Note: the PDK is modified. The flow below ran on ASAP7 with modified .lib files, in which the cells' delays, pin capacitances and power were randomly rescaled. The results are therefore not those of the original ASAP7. The other PDK files (.lef, .gds, wire RC) are unchanged.

## config.mk

```make
export PLATFORM = asap7
export DESIGN_NAME = gcode_command_dispatcher
export DESIGN_NICKNAME = d
export VERILOG_FILES = /design/src/rtl/gcode_command_dispatcher.sv
export SDC_FILE = /design/constraint.sdc
export NUM_CORES = 1
export LEC_CHECK = 0
export BC_NLDM_LIB_FILES = /design/modified/asap7sc7p5t_AO_RVT_FF_nldm_211120.lib /design/modified/asap7sc7p5t_INVBUF_RVT_FF_nldm_220122.lib /design/modified/asap7sc7p5t_OA_RVT_FF_nldm_211120.lib /design/modified/asap7sc7p5t_SIMPLE_RVT_FF_nldm_211120.lib /design/modified/asap7sc7p5t_SEQ_RVT_FF_nldm_220123.lib
export BUFFER_PORTS_ARGS = -buffer_cell BUFx4_ASAP7_75t_R
export CAP_MARGIN = 15
export CORE_MARGIN = 2
export CORE_UTILIZATION = 35
export CORNER = BC
export DETAILED_ROUTE_END_ITERATION = 12
export PLACE_DENSITY = 0.57
export SLEW_MARGIN = 15
export SYNTH_ARGS = -nofsm -noshare
export SYNTH_HDL_FRONTEND = slang
export SYNTH_SLANG_ARGS = --single-unit
```

## constraint.sdc

```tcl
# times in ps, capacitances in fF
create_clock -name clk -period 1250 [get_ports clk]
set_input_delay 62.5 -clock clk [delete_from_list [all_inputs] [get_ports clk]]
set_output_delay 62.5 -clock clk [all_outputs]
set_load 2 [all_outputs]
```

## src/rtl/gcode_command_dispatcher.sv

```systemverilog
// ---------------------------------------------------------------------------
// gcode_command_dispatcher
//
// This block sits between the G-code memory reader and the SCARA motion
// controller. It accepts decoded commands, buffers them in a small FIFO, and
// executes them one at a time. It tracks the modal machine state and turns
// each move command into an absolute, saturated target for the controller.
//
// Ports:
//   clk, reset          rising-edge clock; asynchronous active-high reset
//   cmd_valid/ready     command handshake from the memory reader
//   cmd_code            opcode (0=G00 1=G01 2=G20 3=G21 4=G90 5=G91
//                       6=M2 7=M6 8=M72, 9-15 illegal)
//   cmd_x, cmd_y        coordinate or delta (signed); cmd_x also carries
//                       the tool number for M6
//   move_valid/ready    move handshake to the motion controller
//   move_x, move_y      absolute target (signed)
//   move_linear         1 = G01 linear move, 0 = G00 rapid move
//   tool_valid/ready    tool-change handshake to the motion controller
//   tool_num            requested tool
//   state_reg           {tool_change, raise_tool, absolute, inches, linear}
//   program_done        M2 executed; the dispatcher is halted until reset
//   illegal_cmd         sticky flag, set when an illegal opcode executes
//   fifo_level          current command FIFO occupancy
// ---------------------------------------------------------------------------
module gcode_command_dispatcher #(
    parameter int COORD_W = 14,
    parameter int DEPTH   = 4,
    parameter int TOOL_W  = 4
) (
    input  logic                     clk,
    input  logic                     reset,
    input  logic                     cmd_valid,
    output logic                     cmd_ready,
    input  logic [3:0]               cmd_code,
    input  logic [COORD_W-1:0]       cmd_x,
    input  logic [COORD_W-1:0]       cmd_y,
    output logic                     move_valid,
    input  logic                     move_ready,
    output logic [COORD_W-1:0]       move_x,
    output logic [COORD_W-1:0]       move_y,
    output logic                     move_linear,
    output logic                     tool_valid,
    input  logic                     tool_ready,
    output logic [TOOL_W-1:0]        tool_num,
    output logic [4:0]               state_reg,
    output logic                     program_done,
    output logic                     illegal_cmd,
    output logic [$clog2(DEPTH):0]   fifo_level
);

    localparam int AW = $clog2(DEPTH);
    localparam int EW = 4 + 2 * COORD_W;
    localparam logic [AW:0] FULL_LVL = (AW + 1)'(DEPTH);

    localparam logic [3:0] OP_G00 = 4'd0;
    localparam logic [3:0] OP_G01 = 4'd1;
    localparam logic [3:0] OP_G20 = 4'd2;
    localparam logic [3:0] OP_G21 = 4'd3;
    localparam logic [3:0] OP_G90 = 4'd4;
    localparam logic [3:0] OP_G91 = 4'd5;
    localparam logic [3:0] OP_M2  = 4'd6;
    localparam logic [3:0] OP_M6  = 4'd7;
    localparam logic [3:0] OP_M72 = 4'd8;

    typedef enum logic [2:0] {
        ST_IDLE      = 3'd0,
        ST_EXEC      = 3'd1,
        ST_WAIT_MOVE = 3'd2,
        ST_WAIT_TOOL = 3'd3,
        ST_HALT      = 3'd4
    } state_t;

    // Signed add at one extra bit, clamped to the representable range.
    function automatic logic [COORD_W-1:0] sat_add(
        input logic [COORD_W-1:0] a,
        input logic [COORD_W-1:0] b
    );
        logic [COORD_W:0] sum;
        sum = {a[COORD_W-1], a} + {b[COORD_W-1], b};
        if (sum[COORD_W] != sum[COORD_W-1]) begin
            // Overflow: the extra bit holds the true sign.
            if (sum[COORD_W]) begin
                sat_add = {1'b1, {(COORD_W-1){1'b0}}};
            end else begin
                sat_add = {1'b0, {(COORD_W-1){1'b1}}};
            end
        end else begin
            sat_add = sum[COORD_W-1:0];
        end
    endfunction

    // ------------------------------------------------------------------
    // Command FIFO
    // ------------------------------------------------------------------
    logic [EW-1:0]  mem_r [DEPTH];
    logic [AW-1:0]  wr_ptr_r;
    logic [AW-1:0]  rd_ptr_r;
    logic [AW:0]    count_r;
    logic           fifo_full_s;
    logic           fifo_empty_s;
    logic           push_s;
    logic           pop_s;
    logic [EW-1:0]  head_s;

    state_t state_r;
    state_t state_s;

    assign fifo_full_s  = (count_r == FULL_LVL);
    assign fifo_empty_s = (count_r == {(AW+1){1'b0}});
    assign cmd_ready    = !fifo_full_s && (state_r != ST_HALT);
    assign push_s       = cmd_valid && cmd_ready;
    // Popping only happens from IDLE, so a pop never competes with execution.
    assign pop_s        = (state_r == ST_IDLE) && !fifo_empty_s;
    assign head_s       = mem_r[rd_ptr_r];

    // FIFO storage write; contents need no reset since pointers define validity.
    always_ff @(posedge clk) begin
        if (push_s) begin
            mem_r[wr_ptr_r] <= {cmd_code, cmd_x, cmd_y};
        end
    end

    // FIFO pointers and occupancy counter; pointers wrap naturally at DEPTH.
    always_ff @(posedge clk or posedge reset) begin
        if (reset) begin
            wr_ptr_r <= {AW{1'b0}};
            rd_ptr_r <= {AW{1'b0}};
            count_r  <= {(AW+1){1'b0}};
        end else begin
            if (push_s) begin
                wr_ptr_r <= wr_ptr_r + AW'(1);
            end
            if (pop_s) begin
                rd_ptr_r <= rd_ptr_r + AW'(1);
            end
            case ({push_s, pop_s})
                2'b10:   count_r <= count_r + (AW+1)'(1);
                2'b01:   count_r <= count_r - (AW+1)'(1);
                default: count_r <= count_r;
            endcase
        end
    end

    // ------------------------------------------------------------------
    // Working register, modal state and output registers
    // ------------------------------------------------------------------
    logic [3:0]          work_code_r;
    logic [COORD_W-1:0]  work_x_r;
    logic [COORD_W-1:0]  work_y_r;

    logic                linear_r,     linear_s;
    logic                inches_r,     inches_s;
    logic                absolute_r,   absolute_s;
    logic                raise_r,      raise_s;
    logic                tchange_r,    tchange_s;
    logic [COORD_W-1:0]  pos_x_r,      pos_x_s;
    logic [COORD_W-1:0]  pos_y_r,      pos_y_s;
    logic                move_valid_r, move_valid_s;
    logic [COORD_W-1:0]  move_x_r,     move_x_s;
    logic [COORD_W-1:0]  move_y_r,     move_y_s;
    logic                move_lin_r,   move_lin_s;
    logic                tool_valid_r, tool_valid_s;
    logic [TOOL_W-1:0]   tool_num_r,   tool_num_s;
    logic                done_r,       done_s;
    logic                illegal_r,    illegal_s;

    // Working register captures the FIFO head on each pop.
    always_ff @(posedge clk or posedge reset) begin
        if (reset) begin
            work_code_r <= 4'd0;
            work_x_r    <= {COORD_W{1'b0}};
            work_y_r    <= {COORD_W{1'b0}};
        end else if (pop_s) begin
            work_code_r <= head_s[EW-1 -: 4];
            work_x_r    <= head_s[2*COORD_W-1 -: COORD_W];
            work_y_r    <= head_s[COORD_W-1:0];
        end else begin
            work_code_r <= work_code_r;
            work_x_r    <= work_x_r;
            work_y_r    <= work_y_r;
        end
    end

    // FSM state register.
    always_ff @(posedge clk or posedge reset) begin
        if (reset) begin
            state_r <= ST_IDLE;
        end else begin
            state_r <= state_s;
        end
    end

    // Next-state and next-value logic for the FSM and all datapath registers.
    always_comb begin
        state_s      = state_r;
        linear_s     = linear_r;
        inches_s     = inches_r;
        absolute_s   = absolute_r;
        raise_s      = raise_r;
        tchange_s    = tchange_r;
        pos_x_s      = pos_x_r;
        pos_y_s      = pos_y_r;
        move_valid_s = move_valid_r;
        move_x_s     = move_x_r;
        move_y_s     = move_y_r;
        move_lin_s   = move_lin_r;
        tool_valid_s = tool_valid_r;
        tool_num_s   = tool_num_r;
        done_s       = done_r;
        illegal_s    = illegal_r;

        case (state_r)
            ST_IDLE: begin
                if (pop_s) begin
                    state_s = ST_EXEC;
                end else begin
                    state_s = ST_IDLE;
                end
            end

            ST_EXEC: begin
                case (work_code_r)
                    OP_G20: begin
                        inches_s = 1'b1;
                        state_s  = ST_IDLE;
                    end
                    OP_G21: begin
                        inches_s = 1'b0;
                        state_s  = ST_IDLE;
                    end
                    OP_G90: begin
                        absolute_s = 1'b1;
                        state_s    = ST_IDLE;
                    end
                    OP_G91: begin
                        absolute_s = 1'b0;
                        state_s    = ST_IDLE;
                    end
                    OP_M72: begin
                        raise_s = 1'b1;
                        state_s = ST_IDLE;
                    end
                    OP_G00, OP_G01: begin
                        linear_s   = (work_code_r == OP_G01);
                        move_lin_s = (work_code_r == OP_G01);
                        raise_s    = 1'b0;
                        tchange_s  = 1'b0;
                        // The absolute flag seen here was set by an earlier
                        // command, so modal changes never act retroactively.
                        if (absolute_r) begin
                            move_x_s = work_x_r;
                            move_y_s = work_y_r;
                        end else begin
                            move_x_s = sat_add(pos_x_r, work_x_r);
                            move_y_s = sat_add(pos_y_r, work_y_r);
                        end
                        move_valid_s = 1'b1;
                        state_s      = ST_WAIT_MOVE;
                    end
                    OP_M6: begin
                        tchange_s    = 1'b1;
                        tool_num_s   = work_x_r[TOOL_W-1:0];
                        tool_valid_s = 1'b1;
                        state_s      = ST_WAIT_TOOL;
                    end
                    OP_M2: begin
                        done_s  = 1'b1;
                        state_s = ST_HALT;
                    end
                    default: begin
                        illegal_s = 1'b1;
                        state_s   = ST_IDLE;
                    end
                endcase
            end

            ST_WAIT_MOVE: begin
                if (move_valid_r && move_ready) begin
                    // Position only advances once the controller owns the move.
                    pos_x_s      = move_x_r;
                    pos_y_s      = move_y_r;
                    move_valid_s = 1'b0;
                    state_s      = ST_IDLE;
                end else begin
                    state_s = ST_WAIT_MOVE;
                end
            end

            ST_WAIT_TOOL: begin
                if (tool_valid_r && tool_ready) begin
                    // tool_change stays set until the next G00/G01.
                    tool_valid_s = 1'b0;
                    state_s      = ST_IDLE;
                end else begin
                    state_s = ST_WAIT_TOOL;
                end
            end

            ST_HALT: begin
                state_s = ST_HALT;
            end

            default: begin
                state_s = ST_IDLE;
            end
        endcase
    end

    // Modal bits, position and handshake output registers; reset is a safe start
    // with the tool raised and absolute addressing.
    always_ff @(posedge clk or posedge reset) begin
        if (reset) begin
            linear_r     <= 1'b0;
            inches_r     <= 1'b0;
            absolute_r   <= 1'b1;
            raise_r      <= 1'b1;
            tchange_r    <= 1'b0;
            pos_x_r      <= {COORD_W{1'b0}};
            pos_y_r      <= {COORD_W{1'b0}};
            move_valid_r <= 1'b0;
            move_x_r     <= {COORD_W{1'b0}};
            move_y_r     <= {COORD_W{1'b0}};
            move_lin_r   <= 1'b0;
            tool_valid_r <= 1'b0;
            tool_num_r   <= {TOOL_W{1'b0}};
            done_r       <= 1'b0;
            illegal_r    <= 1'b0;
        end else begin
            linear_r     <= linear_s;
            inches_r     <= inches_s;
            absolute_r   <= absolute_s;
            raise_r      <= raise_s;
            tchange_r    <= tchange_s;
            pos_x_r      <= pos_x_s;
            pos_y_r      <= pos_y_s;
            move_valid_r <= move_valid_s;
            move_x_r     <= move_x_s;
            move_y_r     <= move_y_s;
            move_lin_r   <= move_lin_s;
            tool_valid_r <= tool_valid_s;
            tool_num_r   <= tool_num_s;
            done_r       <= done_s;
            illegal_r    <= illegal_s;
        end
    end

    assign move_valid   = move_valid_r;
    assign move_x       = move_x_r;
    assign move_y       = move_y_r;
    assign move_linear  = move_lin_r;
    assign tool_valid   = tool_valid_r;
    assign tool_num     = tool_num_r;
    assign state_reg    = {tchange_r, raise_r, absolute_r, inches_r, linear_r};
    assign program_done = done_r;
    assign illegal_cmd  = illegal_r;
    assign fifo_level   = count_r;

endmodule
```

## asap7_excerpts/config.mk

```make
# Some lines of asap7/config.mk
# A value set with ?= is a default, which the design's own settings replace.
export DONT_USE_CELLS          = *x1p*_ASAP7* *xp*_ASAP7*
export DONT_USE_CELLS          += SDF* ICG*
export PLACE_DENSITY ?= 0.60
export MIN_ROUTING_LAYER       ?= M2
export MIN_CLK_ROUTING_LAYER   ?= M4
export MAX_ROUTING_LAYER       ?= M7
```

## asap7_excerpts/tech.lef

```lef
# Some lines of asap7/lef/asap7_tech_1x_201209.lef
LAYER M1
  TYPE ROUTING ;
  DIRECTION VERTICAL ;
  PITCH 0.036 ;
  WIDTH 0.018 ;
END M1
LAYER M2
  TYPE ROUTING ;
  DIRECTION HORIZONTAL ;
  WIDTH 0.018 ;
  PITCH 0.045 0.036 ;
END M2
LAYER M3
  TYPE ROUTING ;
  DIRECTION VERTICAL ;
  PITCH 0.036 ;
  WIDTH 0.018 ;
END M3
LAYER M4
  TYPE ROUTING ;
  DIRECTION HORIZONTAL ;
  PITCH 0.048 ;
  WIDTH 0.024 ;
END M4
LAYER M5
  TYPE ROUTING ;
  DIRECTION VERTICAL ;
  PITCH 0.048 ;
  WIDTH 0.024 ;
END M5
LAYER M6
  TYPE ROUTING ;
  DIRECTION HORIZONTAL ;
  PITCH 0.064 ;
  WIDTH 0.032 ;
END M6
LAYER M7
  TYPE ROUTING ;
  DIRECTION VERTICAL ;
  PITCH 0.064 ;
  WIDTH 0.032 ;
  TYPE ROUTING ;
  DIRECTION VERTICAL ;
END M7
# Some lines of asap7/lef/asap7sc7p5t_28_R_1x_220121a.lef
SITE asap7sc7p5t
  CLASS CORE ;
  SIZE 0.054 BY 0.270 ;
END asap7sc7p5t
```

## asap7_excerpts/setRC.tcl

```tcl
# Some lines of asap7/setRC.tcl
# kohm/um and fF/um, for estimates until the routed wires are extracted.
set_layer_rc -layer M2 -resistance 4.62311E-02 -capacitance 1.84542E-01
set_layer_rc -layer M3 -resistance 3.63251E-02 -capacitance 1.53955E-01
set_layer_rc -layer M4 -resistance 2.03083E-02 -capacitance 1.89434E-01
set_layer_rc -layer M5 -resistance 1.93005E-02 -capacitance 1.71593E-01
set_layer_rc -layer M6 -resistance 1.18619E-02 -capacitance 1.76146E-01
set_layer_rc -layer M7 -resistance 1.25311E-02 -capacitance 1.47030E-01
set_wire_rc -signal -resistance 3.23151E-02 -capacitance 1.73323E-01
set_wire_rc -clock -resistance 5.13971E-02 -capacitance 1.44549E-01
```

## asap7_excerpts/modified/cells.lib

```liberty
/* modified .lib: these are not the original PDK's values */
/* An excerpt, not the whole library; the values are the modified ones that the flow read. Cells:
   for some kinds of gate, the type with the most instances after synthesis of run 1. It also covers
   part of the worst setup path after synthesis of run 1. Some of that path's arcs have their delay
   table, with only the index points near the path's slews and loads. Of an arc's conditions, only
   those that set its delay on the path are kept. Further tables are examples, with their first few
   index points only. All files have the units and conditions of the first. Other cells, attributes
   and tables are omitted. */
/* /design/modified/asap7sc7p5t_AO_RVT_FF_nldm_211120.lib (modified) */
library (asap7sc7p5t_AO_RVT_FF_nldm_211120) {
  delay_model : table_lookup;
  capacitive_load_unit (1,ff);
  leakage_power_unit : "1pW";
  time_unit : "1ps";
  voltage_unit : "1V";
  nom_voltage : 0.77;
  lu_table_template (delay_template_7x7_x1) {
    variable_1 : input_net_transition;
    variable_2 : total_output_net_capacitance;
  }
  power_lut_template (power_template_7x7_x1) {
    variable_1 : input_transition_time;
    variable_2 : total_output_net_capacitance;
  }
  cell (AO21x1_ASAP7_75t_R) {
    area : 0.08748;
    leakage_power () {
      value : 84.4756;
    }
    pin (Y) {
      direction : output;
      function : "(A1 * A2) + (B)";
      timing () {
        related_pin : "A1";
        timing_sense : positive_unate;
        timing_type : combinational;
        cell_rise (delay_template_7x7_x1) {
          index_1 ("5, 10, 20");
          index_2 ("0.72, 1.44");
          values ( \
            "12.9208, 15.3044", \
            "13.8408, 16.2283", \
            "15.364, 17.7952" \
          );
        }
      }
      internal_power () {
        related_pin : "B";
        when : "(!A1 * !A2)";
        rise_power (power_template_7x7_x1) {
          index_1 ("5, 10, 20");
          index_2 ("0.72, 1.44");
          values ( \
            "0.211757, 0.221719", \
            "0.201589, 0.209787", \
            "0.195636, 0.203067" \
          );
        }
      }
    }
    pin (A1) {
      direction : input;
      capacitance : 0.533207;
    }
    pin (A2) {
      direction : input;
      capacitance : 0.545389;
    }
    pin (B) {
      direction : input;
      capacitance : 0.545638;
    }
  }
}
/* /design/modified/asap7sc7p5t_INVBUF_RVT_FF_nldm_220122.lib (modified) */
library (asap7sc7p5t_INVBUF_RVT_FF_nldm_211120) {
  lu_table_template (delay_template_7x7_x1) {
    variable_1 : input_net_transition;
    variable_2 : total_output_net_capacitance;
  }
  cell (BUFx2_ASAP7_75t_R) {
    area : 0.0729;
    leakage_power () {
      value : 94.8067;
    }
    pin (Y) {
      direction : output;
      function : "A";
    }
    pin (A) {
      direction : input;
      capacitance : 0.542419;
    }
  }
  cell (BUFx6f_ASAP7_75t_R) {
    area : 0.1458;
    pin (Y) {
      direction : output;
      function : "A";
      timing () {
        related_pin : "A";
        timing_sense : positive_unate;
        timing_type : combinational;
        cell_rise (delay_template_7x7_x1) {
          index_1 ("10, 20, 40");
          index_2 ("2.88, 5.76, 11.52");
          values ( \
            "22.7043, 25.7126, 30.896", \
            "27.2169, 30.2602, 35.466", \
            "33.3992, 36.5277, 41.864" \
          );
        }
      }
    }
    pin (A) {
      direction : input;
      capacitance : 1.25317;
    }
  }
  cell (INVx1_ASAP7_75t_R) {
    area : 0.04374;
    leakage_power () {
      value : 54.7952;
    }
    pin (Y) {
      direction : output;
      function : "!A";
      timing () {
        related_pin : "A";
        timing_sense : negative_unate;
        timing_type : combinational;
        cell_rise (delay_template_7x7_x1) {
          index_1 ("5, 10, 20");
          index_2 ("0.72, 1.44, 2.88");
          values ( \
            "7.10432, 9.80565, 15.0953", \
            "9.12604, 12.1059, 17.3717", \
            "11.9871, 15.9453, 22.1825" \
          );
        }
      }
    }
    pin (A) {
      direction : input;
      capacitance : 0.533298;
    }
  }
}
/* /design/modified/asap7sc7p5t_OA_RVT_FF_nldm_211120.lib (modified) */
library (asap7sc7p5t_OA_RVT_FF_nldm_211120) {
  lu_table_template (delay_template_7x7_x1) {
    variable_1 : input_net_transition;
    variable_2 : total_output_net_capacitance;
  }
  cell (OA211x2_ASAP7_75t_R) {
    area : 0.11664;
    leakage_power () {
      value : 132.943;
    }
    pin (Y) {
      direction : output;
      function : "(A1 * B * C) + (A2 * B * C)";
    }
    pin (A1) {
      direction : input;
      capacitance : 0.562813;
    }
    pin (A2) {
      direction : input;
      capacitance : 0.593236;
    }
    pin (B) {
      direction : input;
      capacitance : 0.454498;
    }
    pin (C) {
      direction : input;
      capacitance : 0.465151;
    }
  }
  cell (OAI21x1_ASAP7_75t_R) {
    area : 0.11664;
    pin (Y) {
      direction : output;
      function : "(!A1 * !A2) + (!B)";
      timing () {
        related_pin : "B";
        timing_sense : negative_unate;
        timing_type : combinational;
        when : "(!A1 * A2)";
        cell_rise (delay_template_7x7_x1) {
          index_1 ("20, 40");
          index_2 ("0.72, 1.44");
          values ( \
            "13.2162, 16.3454", \
            "17.3705, 21.6256" \
          );
        }
      }
    }
    pin (A1) {
      direction : input;
      capacitance : 1.28878;
    }
    pin (A2) {
      direction : input;
      capacitance : 1.12208;
    }
    pin (B) {
      direction : input;
      capacitance : 1.43405;
    }
  }
}
/* /design/modified/asap7sc7p5t_SIMPLE_RVT_FF_nldm_211120.lib (modified) */
library (asap7sc7p5t_SIMPLE_RVT_FF_nldm_250407) {
  lu_table_template (delay_template_7x7) {
    variable_1 : input_net_transition;
    variable_2 : total_output_net_capacitance;
  }
  power_lut_template (power_template_7x7) {
    variable_1 : input_transition_time;
    variable_2 : total_output_net_capacitance;
  }
  cell (AND2x2_ASAP7_75t_R) {
    area : 0.08748;
    cell_leakage_power : 92.3034;
    leakage_power () {
      value : 92.3034;
    }
    pin (Y) {
      direction : output;
      function : "(A * B)";
      timing () {
        related_pin : "A";
        timing_sense : positive_unate;
        timing_type : combinational;
        cell_rise (delay_template_7x7) {
          index_1 ("5, 10");
          index_2 ("1.44, 2.88");
          values ( \
            "21.9897, 25.755", \
            "23.4574, 27.2191" \
          );
        }
      }
    }
    pin (A) {
      direction : input;
      capacitance : 0.531595;
    }
    pin (B) {
      direction : input;
      capacitance : 0.54239;
    }
  }
  cell (MAJx2_ASAP7_75t_R) {
    area : 0.13122;
    cell_leakage_power : 128.412;
    leakage_power () {
      value : 128.412;
    }
    pin (Y) {
      direction : output;
      function : "(A * B) + (A * C) + (B * C)";
      timing () {
        related_pin : "C";
        timing_sense : positive_unate;
        timing_type : combinational;
        when : "(!A * B)";
        cell_fall (delay_template_7x7) {
          index_1 ("10, 20, 40");
          index_2 ("1.44, 2.88, 5.76");
          values ( \
            "21.8743, 24.5443, 28.9563", \
            "24.4389, 27.1031, 31.5175", \
            "28.5759, 31.3111, 35.805" \
          );
        }
      }
    }
    pin (A) {
      direction : input;
      capacitance : 0.613883;
    }
    pin (B) {
      direction : input;
      capacitance : 1.16315;
    }
    pin (C) {
      direction : input;
      capacitance : 1.00167;
    }
  }
  cell (NAND2x1_ASAP7_75t_R) {
    area : 0.08748;
    cell_leakage_power : 77.4042;
    leakage_power () {
      value : 77.4042;
    }
    pin (Y) {
      direction : output;
      function : "(!A) + (!B)";
      timing () {
        related_pin : "A";
        timing_sense : negative_unate;
        timing_type : combinational;
        cell_rise (delay_template_7x7) {
          index_1 ("5, 10, 20");
          index_2 ("0.72, 1.44");
          values ( \
            "9.38348, 11.8062", \
            "11.3667, 13.8039", \
            "14.8761, 17.776" \
          );
        }
      }
    }
    pin (A) {
      direction : input;
      capacitance : 0.820025;
    }
    pin (B) {
      direction : input;
      capacitance : 0.821218;
    }
  }
  cell (NOR2x1_ASAP7_75t_R) {
    area : 0.08748;
    cell_leakage_power : 42.6618;
    leakage_power () {
      value : 42.6618;
    }
    pin (Y) {
      direction : output;
      function : "(!A * !B)";
      timing () {
        related_pin : "A";
        timing_sense : negative_unate;
        timing_type : combinational;
        cell_rise (delay_template_7x7) {
          index_1 ("5, 10, 20");
          index_2 ("0.72, 1.44, 2.88");
          values ( \
            "11.4636, 14.6553, 20.8977", \
            "13.5227, 16.8162, 23.0899", \
            "16.1755, 20.1023, 27.0734" \
          );
        }
      }
      internal_power () {
        related_pin : "B";
        rise_power (power_template_7x7) {
          index_1 ("5, 10");
          index_2 ("0.72, 1.44");
          values ( \
            "0.571121, 0.58432", \
            "0.556447, 0.567393" \
          );
        }
      }
    }
    pin (A) {
      direction : input;
      capacitance : 0.936918;
    }
    pin (B) {
      direction : input;
      capacitance : 0.949603;
    }
  }
  cell (OR2x2_ASAP7_75t_R) {
    area : 0.08748;
    cell_leakage_power : 129.227;
    leakage_power () {
      value : 129.227;
    }
    pin (Y) {
      direction : output;
      function : "(A) + (B)";
    }
    pin (A) {
      direction : input;
      capacitance : 0.470778;
    }
    pin (B) {
      direction : input;
      capacitance : 0.469074;
    }
  }
  cell (OR3x1_ASAP7_75t_R) {
    area : 0.08748;
    pin (Y) {
      direction : output;
      function : "(A) + (B) + (C)";
      timing () {
        related_pin : "B";
        timing_sense : positive_unate;
        timing_type : combinational;
        cell_fall (delay_template_7x7) {
          index_1 ("40, 80, 160");
          index_2 ("1.44, 2.88, 5.76, 11.52");
          values ( \
            "39.2194, 45.2499, 55.5664, 74.418", \
            "46.8759, 53.0348, 63.485, 82.5714", \
            "59.3472, 65.7496, 76.463, 95.6013" \
          );
        }
      }
    }
    pin (A) {
      direction : input;
      capacitance : 0.53603;
    }
    pin (B) {
      direction : input;
      capacitance : 0.502813;
    }
    pin (C) {
      direction : input;
      capacitance : 0.52994;
    }
  }
  cell (TIEHIx1_ASAP7_75t_R) {
    area : 0.04374;
    cell_leakage_power : 0.89944;
    leakage_power () {
      value : 0.89944;
    }
    pin (H) {
      direction : output;
      function : "1";
    }
  }
  cell (XNOR2x2_ASAP7_75t_R) {
    area : 0.16038;
    cell_leakage_power : 186.782;
    leakage_power () {
      value : 186.782;
    }
    pin (Y) {
      direction : output;
      function : "(A * B) + (!A * !B)";
      timing () {
        related_pin : "A";
        timing_sense : negative_unate;
        timing_type : combinational;
        when : "!B";
        cell_fall (delay_template_7x7) {
          index_1 ("10, 20, 40");
          index_2 ("1.44, 2.88");
          values ( \
            "44.7127, 49.1704", \
            "48.8438, 53.2819", \
            "54.4511, 58.8899" \
          );
        }
      }
    }
    pin (A) {
      direction : input;
      capacitance : 0.941549;
    }
    pin (B) {
      direction : input;
      capacitance : 0.882476;
    }
  }
}
/* /design/modified/asap7sc7p5t_SEQ_RVT_FF_nldm_220123.lib (modified) */
library (asap7sc7p5t_SEQ_RVT_FF_nldm_220123) {
  lu_table_template (delay_template_7x7) {
    variable_1 : input_net_transition;
    variable_2 : total_output_net_capacitance;
  }
  power_lut_template (passive_power_template_7x1) {
    variable_1 : input_transition_time;
  }
  cell (DFFASRHQNx1_ASAP7_75t_R) {
    area : 0.37908;
    pin (QN) {
      direction : output;
      function : "IQN";
      timing () {
        related_pin : "CLK";
        timing_sense : non_unate;
        timing_type : rising_edge;
        cell_rise (delay_template_7x7) {
          index_1 ("5, 10");
          index_2 ("0.72, 1.44, 2.88");
          values ( \
            "41.7466, 45.7377, 52.3251", \
            "43.4587, 47.4611, 54.0517" \
          );
        }
      }
    }
    pin (CLK) {
      direction : input;
      capacitance : 0.377364;
    }
    pin (D) {
      direction : input;
      capacitance : 0.467572;
    }
    pin (RESETN) {
      direction : input;
      capacitance : 0.602182;
    }
    pin (SETN) {
      direction : input;
      capacitance : 0.873345;
    }
    ff (IQN,IQNN) {
      clear : "!SETN";
      clocked_on : "CLK";
      next_state : "!D";
      preset : "!RESETN";
    }
  }
  cell (DFFHQNx1_ASAP7_75t_R) {
    area : 0.2916;
    leakage_power () {
      value : 213.991;
    }
    pin (QN) {
      direction : output;
      function : "IQN";
    }
    pin (CLK) {
      direction : input;
      capacitance : 0.391508;
      internal_power () {
        when : "(!D * !QN)";
        fall_power (passive_power_template_7x1) {
          index_1 ("5, 10");
          values ( \
            "1.05111, 1.04263" \
          );
        }
      }
    }
    pin (D) {
      direction : input;
      capacitance : 0.466012;
    }
    ff (IQN,IQNN) {
      clocked_on : "CLK";
      next_state : "!D";
    }
  }
}
```

# results with the modified .lib
Use of the excerpt's cells after synthesis of run 1
cells by type
  cell type                      count  total area (sq um)
  AO21x1                         212    18.546
  NOR2x1                         141    12.335
  DFFHQNx1                       128    37.325
  INVx1                          122    5.336
  DFFASRHQNx1                    111    42.078
  AND2x2                         76     6.648
  NAND2x1                        73     6.386
  BUFx2                          65     4.738
  OA211x2                        53     6.182
  XNOR2x2                        30     4.811
  MAJx2                          14     1.837
  OR2x2                          13     1.137
  OR3x1                          12     1.050
  BUFx6f                         10     1.458
  OAI21x1                        8      0.933
  TIEHIx1                        1      0.044
  types not in the excerpt (25)  228    28.110
  all cells                      1297   178.955

Worst setup path after synthesis of run 1, arc by arc
OpenSTA, ideal clock, no wires.

start of the path
  path type = flip-flop to flip-flop
  clock arrival at the launching flip-flop = 0.0 ps

arcs
  cell type    pins       edge in and out  slew at the input (ps)  output load (fF)  cell delay (ps)  arrival at the output (ps)
  DFFASRHQNx1  CLK to QN  rise to rise     0.0                     1.25              43.0             43.0
  BUFx6f       A to Y     rise to rise     19.4                    5.21              29.4             72.4
  XNOR2x2      A to Y     rise to fall     15.9                    2.67              50.9             123.3
  OR3x1        C to Y     fall to fall     21.0                    0.67              30.6             153.9
  OA21x2       A2 to Y    fall to fall     11.5                    2.13              35.0             188.9
  OA21x2       A1 to Y    fall to fall     17.4                    2.48              37.8             226.7
  MAJx2        C to Y     fall to fall     18.9                    1.12              23.6             250.3
  OAI21x1      A2 to Y    fall to rise     9.2                     1.53              18.9             269.2
  FAx1         CI to SN   rise to fall     27.7                    3.78              75.1             344.3
  OR3x1        B to Y     fall to fall     62.5                    3.78              52.9             397.2
  OA211x2      B to Y     fall to fall     33.2                    1.43              61.3             458.5
  OAI21x1      B to Y     fall to rise     20.1                    1.00              14.5             472.9
  OA31x2       A1 to Y    rise to rise     29.5                    0.47              45.9             518.9

end of the path
  arrival time = 518.9 ps
  required time = 1232.9 ps
  path slack = 714.0 ps

# results with the modified .lib
==> results.txt, run 1 <==
----------------------------------------------------
[Outcome]
  Status ... finished clean

[Worst hold path]
  Start point of the worst hold path ... cmd_x[3]
  Depth of the worst hold-timing path ... 3
  Worst hold path class ... in2reg
  End of the worst hold path ... mem_r[3][17]

[Detailed routing]
  Routed wire length per instance ... about 2.2 µm
  Antenna-violating nets left ... 0
  Violation count after the first detailed-routing iteration ... about 240
  Vias ... roughly 12000
  Mean number of vias per cell ... roughly 6.9
  # DRC ... 0
  TritonRoute pass-1 iters ... 3
  Drt total wl ... 3630 µm

[Floorplanning]
  Starting density of the core ... a little over a third
  Width of the die ... around 27 µm
  Die outline area ... 708 µm²
  I/O pin count ... 83
  Number of standard-cell rows in the floorplan ... 83
  Die height ... 26.6 µm
  Placeable core region ... approximately 500 µm²

[Global routing]
  Via count of the first global-routing pass ... 10300
  Combined global-route utilization of all metal layers ... a little over 6%
  Total congestion overflow after global routing ... 0
  Maximum number of pins on one net before global-route repair ... 65
  Wire length of the first global-routing pass ... between 5000 and 6000 µm

[Clocking]
  Number of buffers created by CTS ... 14
  Number of buffers on the longest clock path ... 3
  Sink Count ... 239
  Root Buffer Master ... BUFx8
  # Post-CTS Setup Buffers ... 0
  H-tree levels ... 1
  CTS clk-pin slew, worst paths ... about 23 ps
  Worst skew pair latency ... 117 ps
  CTS tree ... done

[Timing]
  Fmax achieved ... 1700 MHz
  Final count of negative-setup-slack endpoints ... 0
  Setup TNS Final ... 0 ps
  Number of pins with negative max-slew slack in the final report ... 0
  Slew headroom ... 28.8%
  Setup repair after global routing missed its margin ... false
  Hold violation count in the final report ... 0
  Period utilisation layout ... 47.1%
  Transition at the pin with the smallest max-transition slack ... 228 ps
  Clock Skews ... 9.15 ps
  Clock period minus worst slack ... about 590 ps

[Flow run]
  Max cap viols ... 0

[Logic synthesis]
  Synth cell count leaders ... AO21x1 (212), NOR2x1 (141), DFFHQNx1 (128)
  Most numerous cell in the Yosys netlist ... AO21x1
  Number of instances in the synthesized netlist ... around 1300
  Number of warnings reported in the yosys synthesis log ... 1
  Number of synthesized register bits ... between 200 and 250
  Leading post-synthesis cells by cell area ... DFFASRHQNx1 (24%), DFFHQNx1 (21%), AO21x1 (10%), NOR2x1 (6.9%), AND2x2 (3.7%)
  Unique cell type count in the Yosys netlist ... between 40 and 50
  Share of synthesized area occupied by flip-flops and latches ... ~44%
  Per-instance average area after synthesis ... roughly 0.14 µm²
  Flip-flop cell with the highest count after synthesis ... DFFHQNx1
  Cell type with the highest aggregate area in the netlist ... DFFASRHQNx1
  Share of the synthesized area in the top cell type ... a little under a quarter
  Post-synth ARST share ... between 40% and 50%
  Syn Std Cell Area ... 179 µm²

[Critical path]
  Register-to-register setup slack ... 661 ps
  R2r worst-path depth ... 11
  Required time reported for the critical path endpoint ... 1351 ps
  Startpoint-to-endpoint class of the critical path ... reg2reg
  Worst reg2reg path startpoint ... pos_x_r[2]
  Maximum fanout along the worst path ... 7
  Type of element launching the critical path ... flop
  Worst r2r dst ... move_x[12]
  Setup crit end kind ... flop
  Arrival time reported for the critical path endpoint ... around 690 ps

[Layout]
  NumNets Final ... ~1500
  Area Overhead vs Synth ... 12.5%
  Proportion of layout cells with a drive suffix above 1 ... 30.5%
  Number of diodes ... 0
  Finished Cell Area ... 201 µm²

[Pwr]
  Lkg Pwr ... 134 nW
  Cell Pwr Density ... about 12000 nW/µm²
  Largest vdd supply drop ... 3130 µV

[Place]
  Placed Instance Area ... 191 µm²
  Final HPWL DP ... 2420 µm
  Final estimated routing congestion in global placement ... ~0.54
  Number of buffer cells added on primary ports ... 82

----------------------------------------------------
[report_power, final]
| part | leakage, nW | internal, mW | switching [mW] | total (mW) |
|---|---|---|---|---|
| Clock | 6.08 | 0.191 | 0.0872 | 0.279 |
| Sequential | 47.2 | 0.781 | 0.138 | 0.919 |
| Combinational | 81.0 | 0.840 | 0.441 | 1.28 |
| Total | 134 | 1.81 | 0.666 | 2.48 |
[cells by family after synthesis]
kind of cell,share of synthesized area (%)
AO/OA/AOI/OAI,23.8
XOR/XNOR,4.79
adder cells (fa/ha/maj),1.48
buffers and inverters,7.06
flip-flops,44.4
other,0.0244
AND/OR/NAND/NOR,18.4
[placed cells by master, fill, tap and decap left out, types with 7 or more instances in the layout]
cell type      n
AO21x1       212
OR4x1          8
OAI21x1        8
BUFx4         82
AND3x1        33
XNOR2x2       30
XOR2x2        18
BUFx16f       12
AO221x1       28
OA211x2       53
TIEHIx1      111
OA21x2        46
BUFx2         64
AND2x2        76
DFFHQNx1     128
OR3x1         12
OR2x2         13
AOI21x1       31
DFFASRHQNx1  111
OA22x2         7
NAND2x1       73
BUFx3         11
NOR2x1       141
INVx1        122
MAJx2         14
[per-stage QoR]
step	power (mW)	std cells	utilization, %	setup WS, ps	hold slack, ps
3_3_place_gp	2.21	1580	37.8	679	41.8
4_1_cts	2.49	1666	39.9	663	0.0156
3_5_place_dp	2.22	1580	37.8	669	41.6
6_report	2.48	1668	39.9	661	4.28
5_1_grt	2.56	1668	39.9	645	0.0887
2_1_floorplan	2.06	1407	-	714	39.8
[how the worst max path moves through the flow]
stage	startpoint	endpoint	slack, ps	cells past startpoint
final	pos_x_r[2]	move_x[12]	661	11
after global routing	pos_x_r[2]	move_x[12]	645	11
after CTS	pos_x_r[2]	move_x[12]	663	11
after detailed placement	pos_x_r[2]	move_x[12]	669	11
after global placement	pos_x_r[2]	move_x[12]	679	11
after floorplan	work_x_r[5]	move_x[12]	714	12
[per-layer routing]
| metal | track usage (%) | vias up | routed length, µm |
|---|---|---|---|
| M1 | - | 4602 | - |
| M2 | 15.7 | 6484 | 1690 |
| M3 | 11.5 | 400 | 1630 |
| M4 | 1.28 | 65 | 233 |
| M5 | 1.07 | 0 | 79 |
| M6 | 0 | 0 | 0 |
| M7 | 0 | - | 0 |
[sequential cells by signal (all words and copies together), names as in the netlist, 2 cells and up]
register     flops
work_code_r      4
tool_num         4
work_x_r        14
move_y          14
move_x          14
pos_x_r         14
fifo_level       3
wr_ptr_r         2
pos_y_r         14
work_y_r        14
mem_r          128
rd_ptr_r         2
state_r          3
[critical path, stage by stage, from the launching register on]
cell	delay, ps
DFFASRHQNx1	67
OA222x2	61
OR3x2	38
OA21x2	38
OA21x2	41
MAJx2	25
OAI21x1	20
FAx1	79
OR3x1	64
OA211x2	69
OAI21x1	15
OA31x2	53
[timing repair]
item                      4_1_cts  5_1_grt
hold endpoints to repair      151        5
hold buffers                   62        2
resized for setup               0        0
[layout make-up]
cell class                      count  area (µm²)
Clock inverter                      4       0.481
Tap cell                          166        4.84
Clock buffer                       20        5.37
Inverter                          124        5.50
Fill cell                        2474         303
Tie cell                          111        4.86
Multi-Input combinational cell    847        86.9
Sequential cell                   239        79.4
Timing Repair Buffer              157        14.0
(Power assumes the default switching activity.)
==> inputs of run 2 (changes only) <==
- clock period: 1250 -> 610 ps (I/O delays scaled with it)
# results with the modified .lib
==> run 2 against run 1 <==
- die area did not move
- hold slack better by 7.9 ps
- total power rose by 110%
- clock power is 84% higher
- core utilization is 1.0 points higher
- combinational power is 110% higher
- sequential cell count unchanged
- highest routed layer unchanged
- via count up 3.2%
- largest power group unchanged
- register-to-register slack worse by 630 ps
- critical path depth unchanged
- clock skew up 0.70 ps
==> results.txt, run 2 (synthesized netlist as in run 1, its figures left out) <==
----------------------------------------------------
[Clocking]
  CTS tree ... done
  Worst skew pair latency ... about 120 ps
  Number of buffers on the longest clock path ... 3
  # Post-CTS Setup Buffers ... 0
  Root Buffer Master ... BUFx8
  H-tree levels ... 1
  Sink Count ... about 240
  Number of buffers created by CTS ... 14
  CTS clk-pin slew, worst paths ... between 20 and 25 ps

[Global routing]
  Via count of the first global-routing pass ... roughly 11000
  Total congestion overflow after global routing ... 0
  Wire length of the first global-routing pass ... between 5000 and 6000 µm
  Combined global-route utilization of all metal layers ... under 10%
  Maximum number of pins on one net before global-route repair ... about 80

[Layout]
  Area Overhead vs Synth ... 15.4%
  Top register by number of flip-flops ... mem_r
  Most frequent cells in the layout ... AO21x1 (212), NOR2x1 (141), BUFx2 (135), DFFHQNx1 (128), INVx1 (124)
  NumNets Final ... roughly 1600
  Most common cell after layout, fill and taps aside ... AO21x1
  Flip-flop count of the largest register after layout ... about 130
  Proportion of layout cells with a drive suffix above 1 ... 33.6%
  Number of diodes ... 0
  Filler cells ... between 2000 and 2500

[Flow run]
  Max cap viols ... 0

[Timing]
  Final count of negative-setup-slack endpoints ... 0
  Fin Hold WS ... around 12 ps
  Setup TNS Final ... 0 ps
  Clock period minus worst slack ... between 500 and 600 ps
  Fmax achieved ... 1720 MHz
  Clock Skews ... 9.85 ps
  Period utilisation layout ... 95.5%
  Hold violation count in the final report ... 0
  Setup repair after global routing missed its margin ... false
  Number of pins with negative max-slew slack in the final report ... 0
  Transition at the pin with the smallest max-transition slack ... 224 ps
  Slew headroom ... between 20% and 30%

[Floorplanning]
  Width of the die ... around 27 µm
  Placeable core region ... 505 µm²
  Number of standard-cell rows in the floorplan ... between 80 and 90
  Starting density of the core ... a little over a third
  Die height ... around 27 µm
  I/O pin count ... 83
  Die outline area ... roughly 710 µm²

[Critical path]
  Top cell family by delay on the critical path ... compound AO/OA/AOI/OAI gates
  Setup crit end kind ... flop
  Required time reported for the critical path endpoint ... just over 700 ps
  Instance count on the critical path ... 11
  Arrival time reported for the critical path endpoint ... around 680 ps
  R2r worst-path depth ... 11
  Cell with the largest stage delay on the worst path ... FAx1
  Delay of the slowest cell on the worst path ... just under 80 ps
  Maximum fanout along the worst path ... 8
  Series of cell instances along the critical path ... OA222x2, OR3x2, OA21x2, OA21x2, MAJx2, OAI21x1, FAx1, OR3x1, OA211x2, OAI21x1, OA31x2
  Startpoint-to-endpoint class of the critical path ... reg2reg
  CP Buf/Inv Count ... 0
  Type of element launching the critical path ... flop

[Detailed routing]
  Violation count after the first detailed-routing iteration ... 237
  Vias ... roughly 12000
  # DRC ... 0
  Antenna-violating nets left ... 0
  Mean number of vias per cell ... approximately 7
  Drt total wl ... around 3700 µm
  TritonRoute pass-1 iters ... 3
  Routed wire length per instance ... roughly 2.1 µm

[Outcome]
  Status ... finished clean

[Place]
  Final estimated routing congestion in global placement ... roughly 0.54
  Final HPWL DP ... approximately 2500 µm
  Number of buffer cells added on primary ports ... 82

[Pwr]
  Lkg Pwr ... 137 nW
  Largest vdd supply drop ... roughly 6700 µV
  Cell Pwr Density ... approximately 25000 nW/µm²
  Sum of internal, switching and leakage power ... 5.10 mW

[Worst hold path]
  Depth of the worst hold-timing path ... 5
  Worst hold path class ... in2reg

----------------------------------------------------
-- run 2: cell count changes in the layout (fill, tap and decap cells not counted), sizes merged --
cell	previous run	this run
INV	127	129
BUF	177	247
CKINVDC	1	2
-- run 2: per-layer routing --
metal / global-route usage (%) / wire, µm / vias to the layer above
M7: 0 / 0 / -
M6: 0 / 0 / 0
M5: 1.22 / 87 / 0
M4: 1.11 / 216 / 60
M3: 12.0 / 1670 / 424
M2: 15.7 / 1680 / 6692
M1: - / - / 4750
-- run 2: area by class of cell --
class | count | area [µm²] | share of cell area (%)
flip-flops and latches | 239 | 79.4 | 38.5
inverters | 124 | 5.50 | 2.66
repair buffers | 231 | 19.6 | 9.47
multi-input cells | 847 | 86.9 | 42.1
clock inverters | 7 | 0.948 | 0.459
well taps | 166 | 4.84 | 2.34
clock buffers | 16 | 4.48 | 2.17
tie cells | 111 | 4.86 | 2.35
-- run 2: what timing repair did --
item                      in CTS  in global routing
resized for setup              0                  0
hold buffers                 135                  0
hold endpoints to repair     211                  0
-- run 2: worst min-delay path, cell delays in order --
cell and delay, ps:
BUFx2 18, BUFx4 31, BUFx2 25, AOI211x1 13
OR3x1 27
-- run 2: per-stage QoR --
step	utilization [%]	area, µm²	cells	setup slack, ps
after CTS	40.9	206	1741	25.4
after floorplan	-	184	1407	74.0
after detailed placement	37.9	191	1583	32.9
after global placement	37.9	191	1583	40.7
final	40.9	206	1741	27.4
after global routing	40.9	206	1741	4.84
-- run 2: final timing paths --
check                            start  slack [ps]        endpoint
min reg2reg                 move_x[13]          42      move_x[13]
max in group asynchronous        reset         434  work_code_r[3]
min in group asynchronous        reset          19       move_y[7]
max reg2reg                work_x_r[2]          27      move_x[12]
min                         move_ready          12      state_r[1]
max                        work_x_r[2]          27      move_x[12]
-- run 2: where the power goes --
| part | switching, mW | internal, mW |
|---|---|---|
| Clock | 0.180 | 0.332 |
| Sequential | 0.288 | 1.60 |
| Combinational | 0.914 | 1.78 |
| Total | 1.38 | 3.71 |
==> inputs of run 3 (changes only) <==
- PLACE_DENSITY: 0.57 -> 0.53
# results with the modified .lib
==> run 3 against run 2 <==
- core utilization rose by 0.16 points
- hold slack got worse by 2.3 ps
- count of clock-buffer cells in the layout rose by 4
- critical path depth did not move
- largest power group unchanged
==> results.txt, run 3 (synthesized netlist as in run 1, its figures left out) <==
----------------------------------------------------
[Clocking]
  # Post-CTS Setup Buffers ... 0
  H-tree levels ... 1
  CTS tree ... done
  Post-CTS sizing ... 0
  Root Buffer Master ... BUFx8
  Sink Count ... about 240
  Hold-fix buffers at CTS ... 136
  CTS clk-pin slew, worst paths ... 22 ps
  Worst skew pair latency ... approximately 120 ps
  Number of buffers created by CTS ... 14
  Number of buffers on the longest clock path ... 3

[Place]
  Placed Instance Area ... about 190 µm²
  Final HPWL DP ... between 2000 and 2500 µm
  Final estimated routing congestion in global placement ... 0.552
  Number of buffer cells added on primary ports ... between 80 and 90
  Total instance count after detailed placement ... between 1500 and 2000

[Timing]
  Transition at the pin with the smallest max-transition slack ... approximately 230 ps
  Setup TNS Final ... 0 ps
  Clock period minus worst slack ... 592 ps
  Hold violation count in the final report ... 0
  Final count of negative-setup-slack endpoints ... 0
  Fmax achieved ... roughly 1700 MHz
  Setup repair after global routing missed its margin ... false
  Clock Skews ... ~11 ps
  Number of pins with negative max-slew slack in the final report ... 0
  Period utilisation layout ... 97.0%
  Slew headroom ... about 28%

[Floorplanning]
  Placeable core region ... between 500 and 600 µm²
  Die height ... about 27 µm
  I/O pin count ... 83
  Number of standard-cell rows in the floorplan ... 83
  Die outline area ... around 710 µm²
  Width of the die ... about 27 µm
  Starting density of the core ... about 35%

[Global routing]
  Via count of the first global-routing pass ... ~11000
  Total congestion overflow after global routing ... 0
  Maximum number of pins on one net before global-route repair ... 65
  Combined global-route utilization of all metal layers ... 6.18%
  Wire length of the first global-routing pass ... about 5800 µm

[Detailed routing]
  Antenna-violating nets left ... 0
  Drt total wl ... approximately 3700 µm
  Vias ... 12000
  Routed wire length per instance ... roughly 2.1 µm
  Violation count after the first detailed-routing iteration ... 210
  # DRC ... 0
  Mean number of vias per cell ... between 6 and 7
  TritonRoute pass-1 iters ... 3

[Critical path]
  Required time reported for the critical path endpoint ... 708 ps
  Type of element launching the critical path ... flop
  Cell with the largest stage delay on the worst path ... FAx1
  Setup crit end kind ... flop
  Maximum fanout along the worst path ... 7
  Series of cell instances along the critical path ... OA222x2, OR3x2, OA21x2, OA21x2, MAJx2, OAI21x1, FAx1, OR3x1, OA211x2, OAI21x1, OA31x2
  Startpoint-to-endpoint class of the critical path ... reg2reg
  Arrival time reported for the critical path endpoint ... about 690 ps
  Delay of the slowest cell on the worst path ... between 80 and 90 ps

[Outcome]
  Status ... finished clean

[Layout]
  Most common cell after layout, fill and taps aside ... AO21x1
  Finished Cell Area ... 207 µm²
  Most frequent cells in the layout ... AO21x1 (212), NOR2x1 (141), BUFx2 (137), DFFHQNx1 (128), INVx1 (121)
  Proportion of layout cells with a drive suffix above 1 ... about a third
  Flip-flop count of the largest register after layout ... 128
  Number of diodes ... 0
  Non-filler cells, final ... roughly 1700
  Area Overhead vs Synth ... 15.8%
  NumNets Final ... between 1500 and 2000
  Top register by number of flip-flops ... mem_r

[Pwr]
  Largest vdd supply drop ... slightly above 7000 µV
  Lkg Pwr ... between 100 and 150 nW
  Cell Pwr Density ... 24900 nW/µm²

[Worst hold path]
  Worst hold path class ... in2reg

[Flow run]
  Max cap viols ... 0

----------------------------------------------------
==> run 3: routing by layer <==
layer,global-route usage (%),share of wire (%),up-vias,wire length [µm]
M1,-,-,4757,-
M2,16.1,48,6817,1770
M3,11.8,45,327,1670
M4,1.04,4.8,60,177
M5,1.13,2.2,0,83
M6,0,0,0,0
M7,0,0,-,0
==> run 3: worst paths after layout <==
check | from | endpoint | slack, ps | depth (start not counted)
min in group asynchronous | reset | pos_y_r[8] | 25 | 5
worst max-delay path | pos_x_r[2] | move_x[12] | 18 | 11
worst min-delay path | tool_ready | tool_valid | 10 | 5
worst max register to register | pos_x_r[2] | move_x[12] | 18 | 11
worst min register to register | move_y[12] | move_y[12] | 42 | 1
max in group asynchronous | reset | raise_r | 451 | 6
==> run 3: worst max-delay path: cells and delay by family (launching register included) <==
family,cells,cell delay (ps)
AO/OA/AOI/OAI,7,295
adder cells (fa/ha/maj),2,105
flip-flops,1,67
AND/OR/NAND/NOR,2,102
==> run 3: layout make-up <==
type,instances,area (µm²)
flip-flops and latches,239,79.4
repair buffers,234,19.9
clock buffers,20,5.34
multi-input cells,847,86.9
tie cells,111,4.86
inverters,124,5.50
fillers,2532,297
clock inverters,4,0.539
well taps,166,4.84
==> run 3: power by group <==
group	switching, mW	internal [mW]
clock network	0.180	0.386
registers	0.287	1.60
logic	0.916	1.79
total	1.38	3.77
==> run 3: through the flow <==
| stage | worst slack [ps] | hold slack [ps] | util, % | total power [mW] |
|---|---|---|---|---|
| final | 18.2 | 9.80 | 41.1 | 5.16 |
| after global routing | 3.11 | 3.23 | 41.1 | 5.33 |
| after CTS | 19.6 | 1.25 | 41.1 | 5.18 |
| after detailed placement | 30.7 | 41.7 | 37.9 | 4.54 |
| after global placement | 41.5 | 41.7 | 37.9 | 4.54 |
| after floorplan | 74.0 | 33.1 | - | 4.22 |
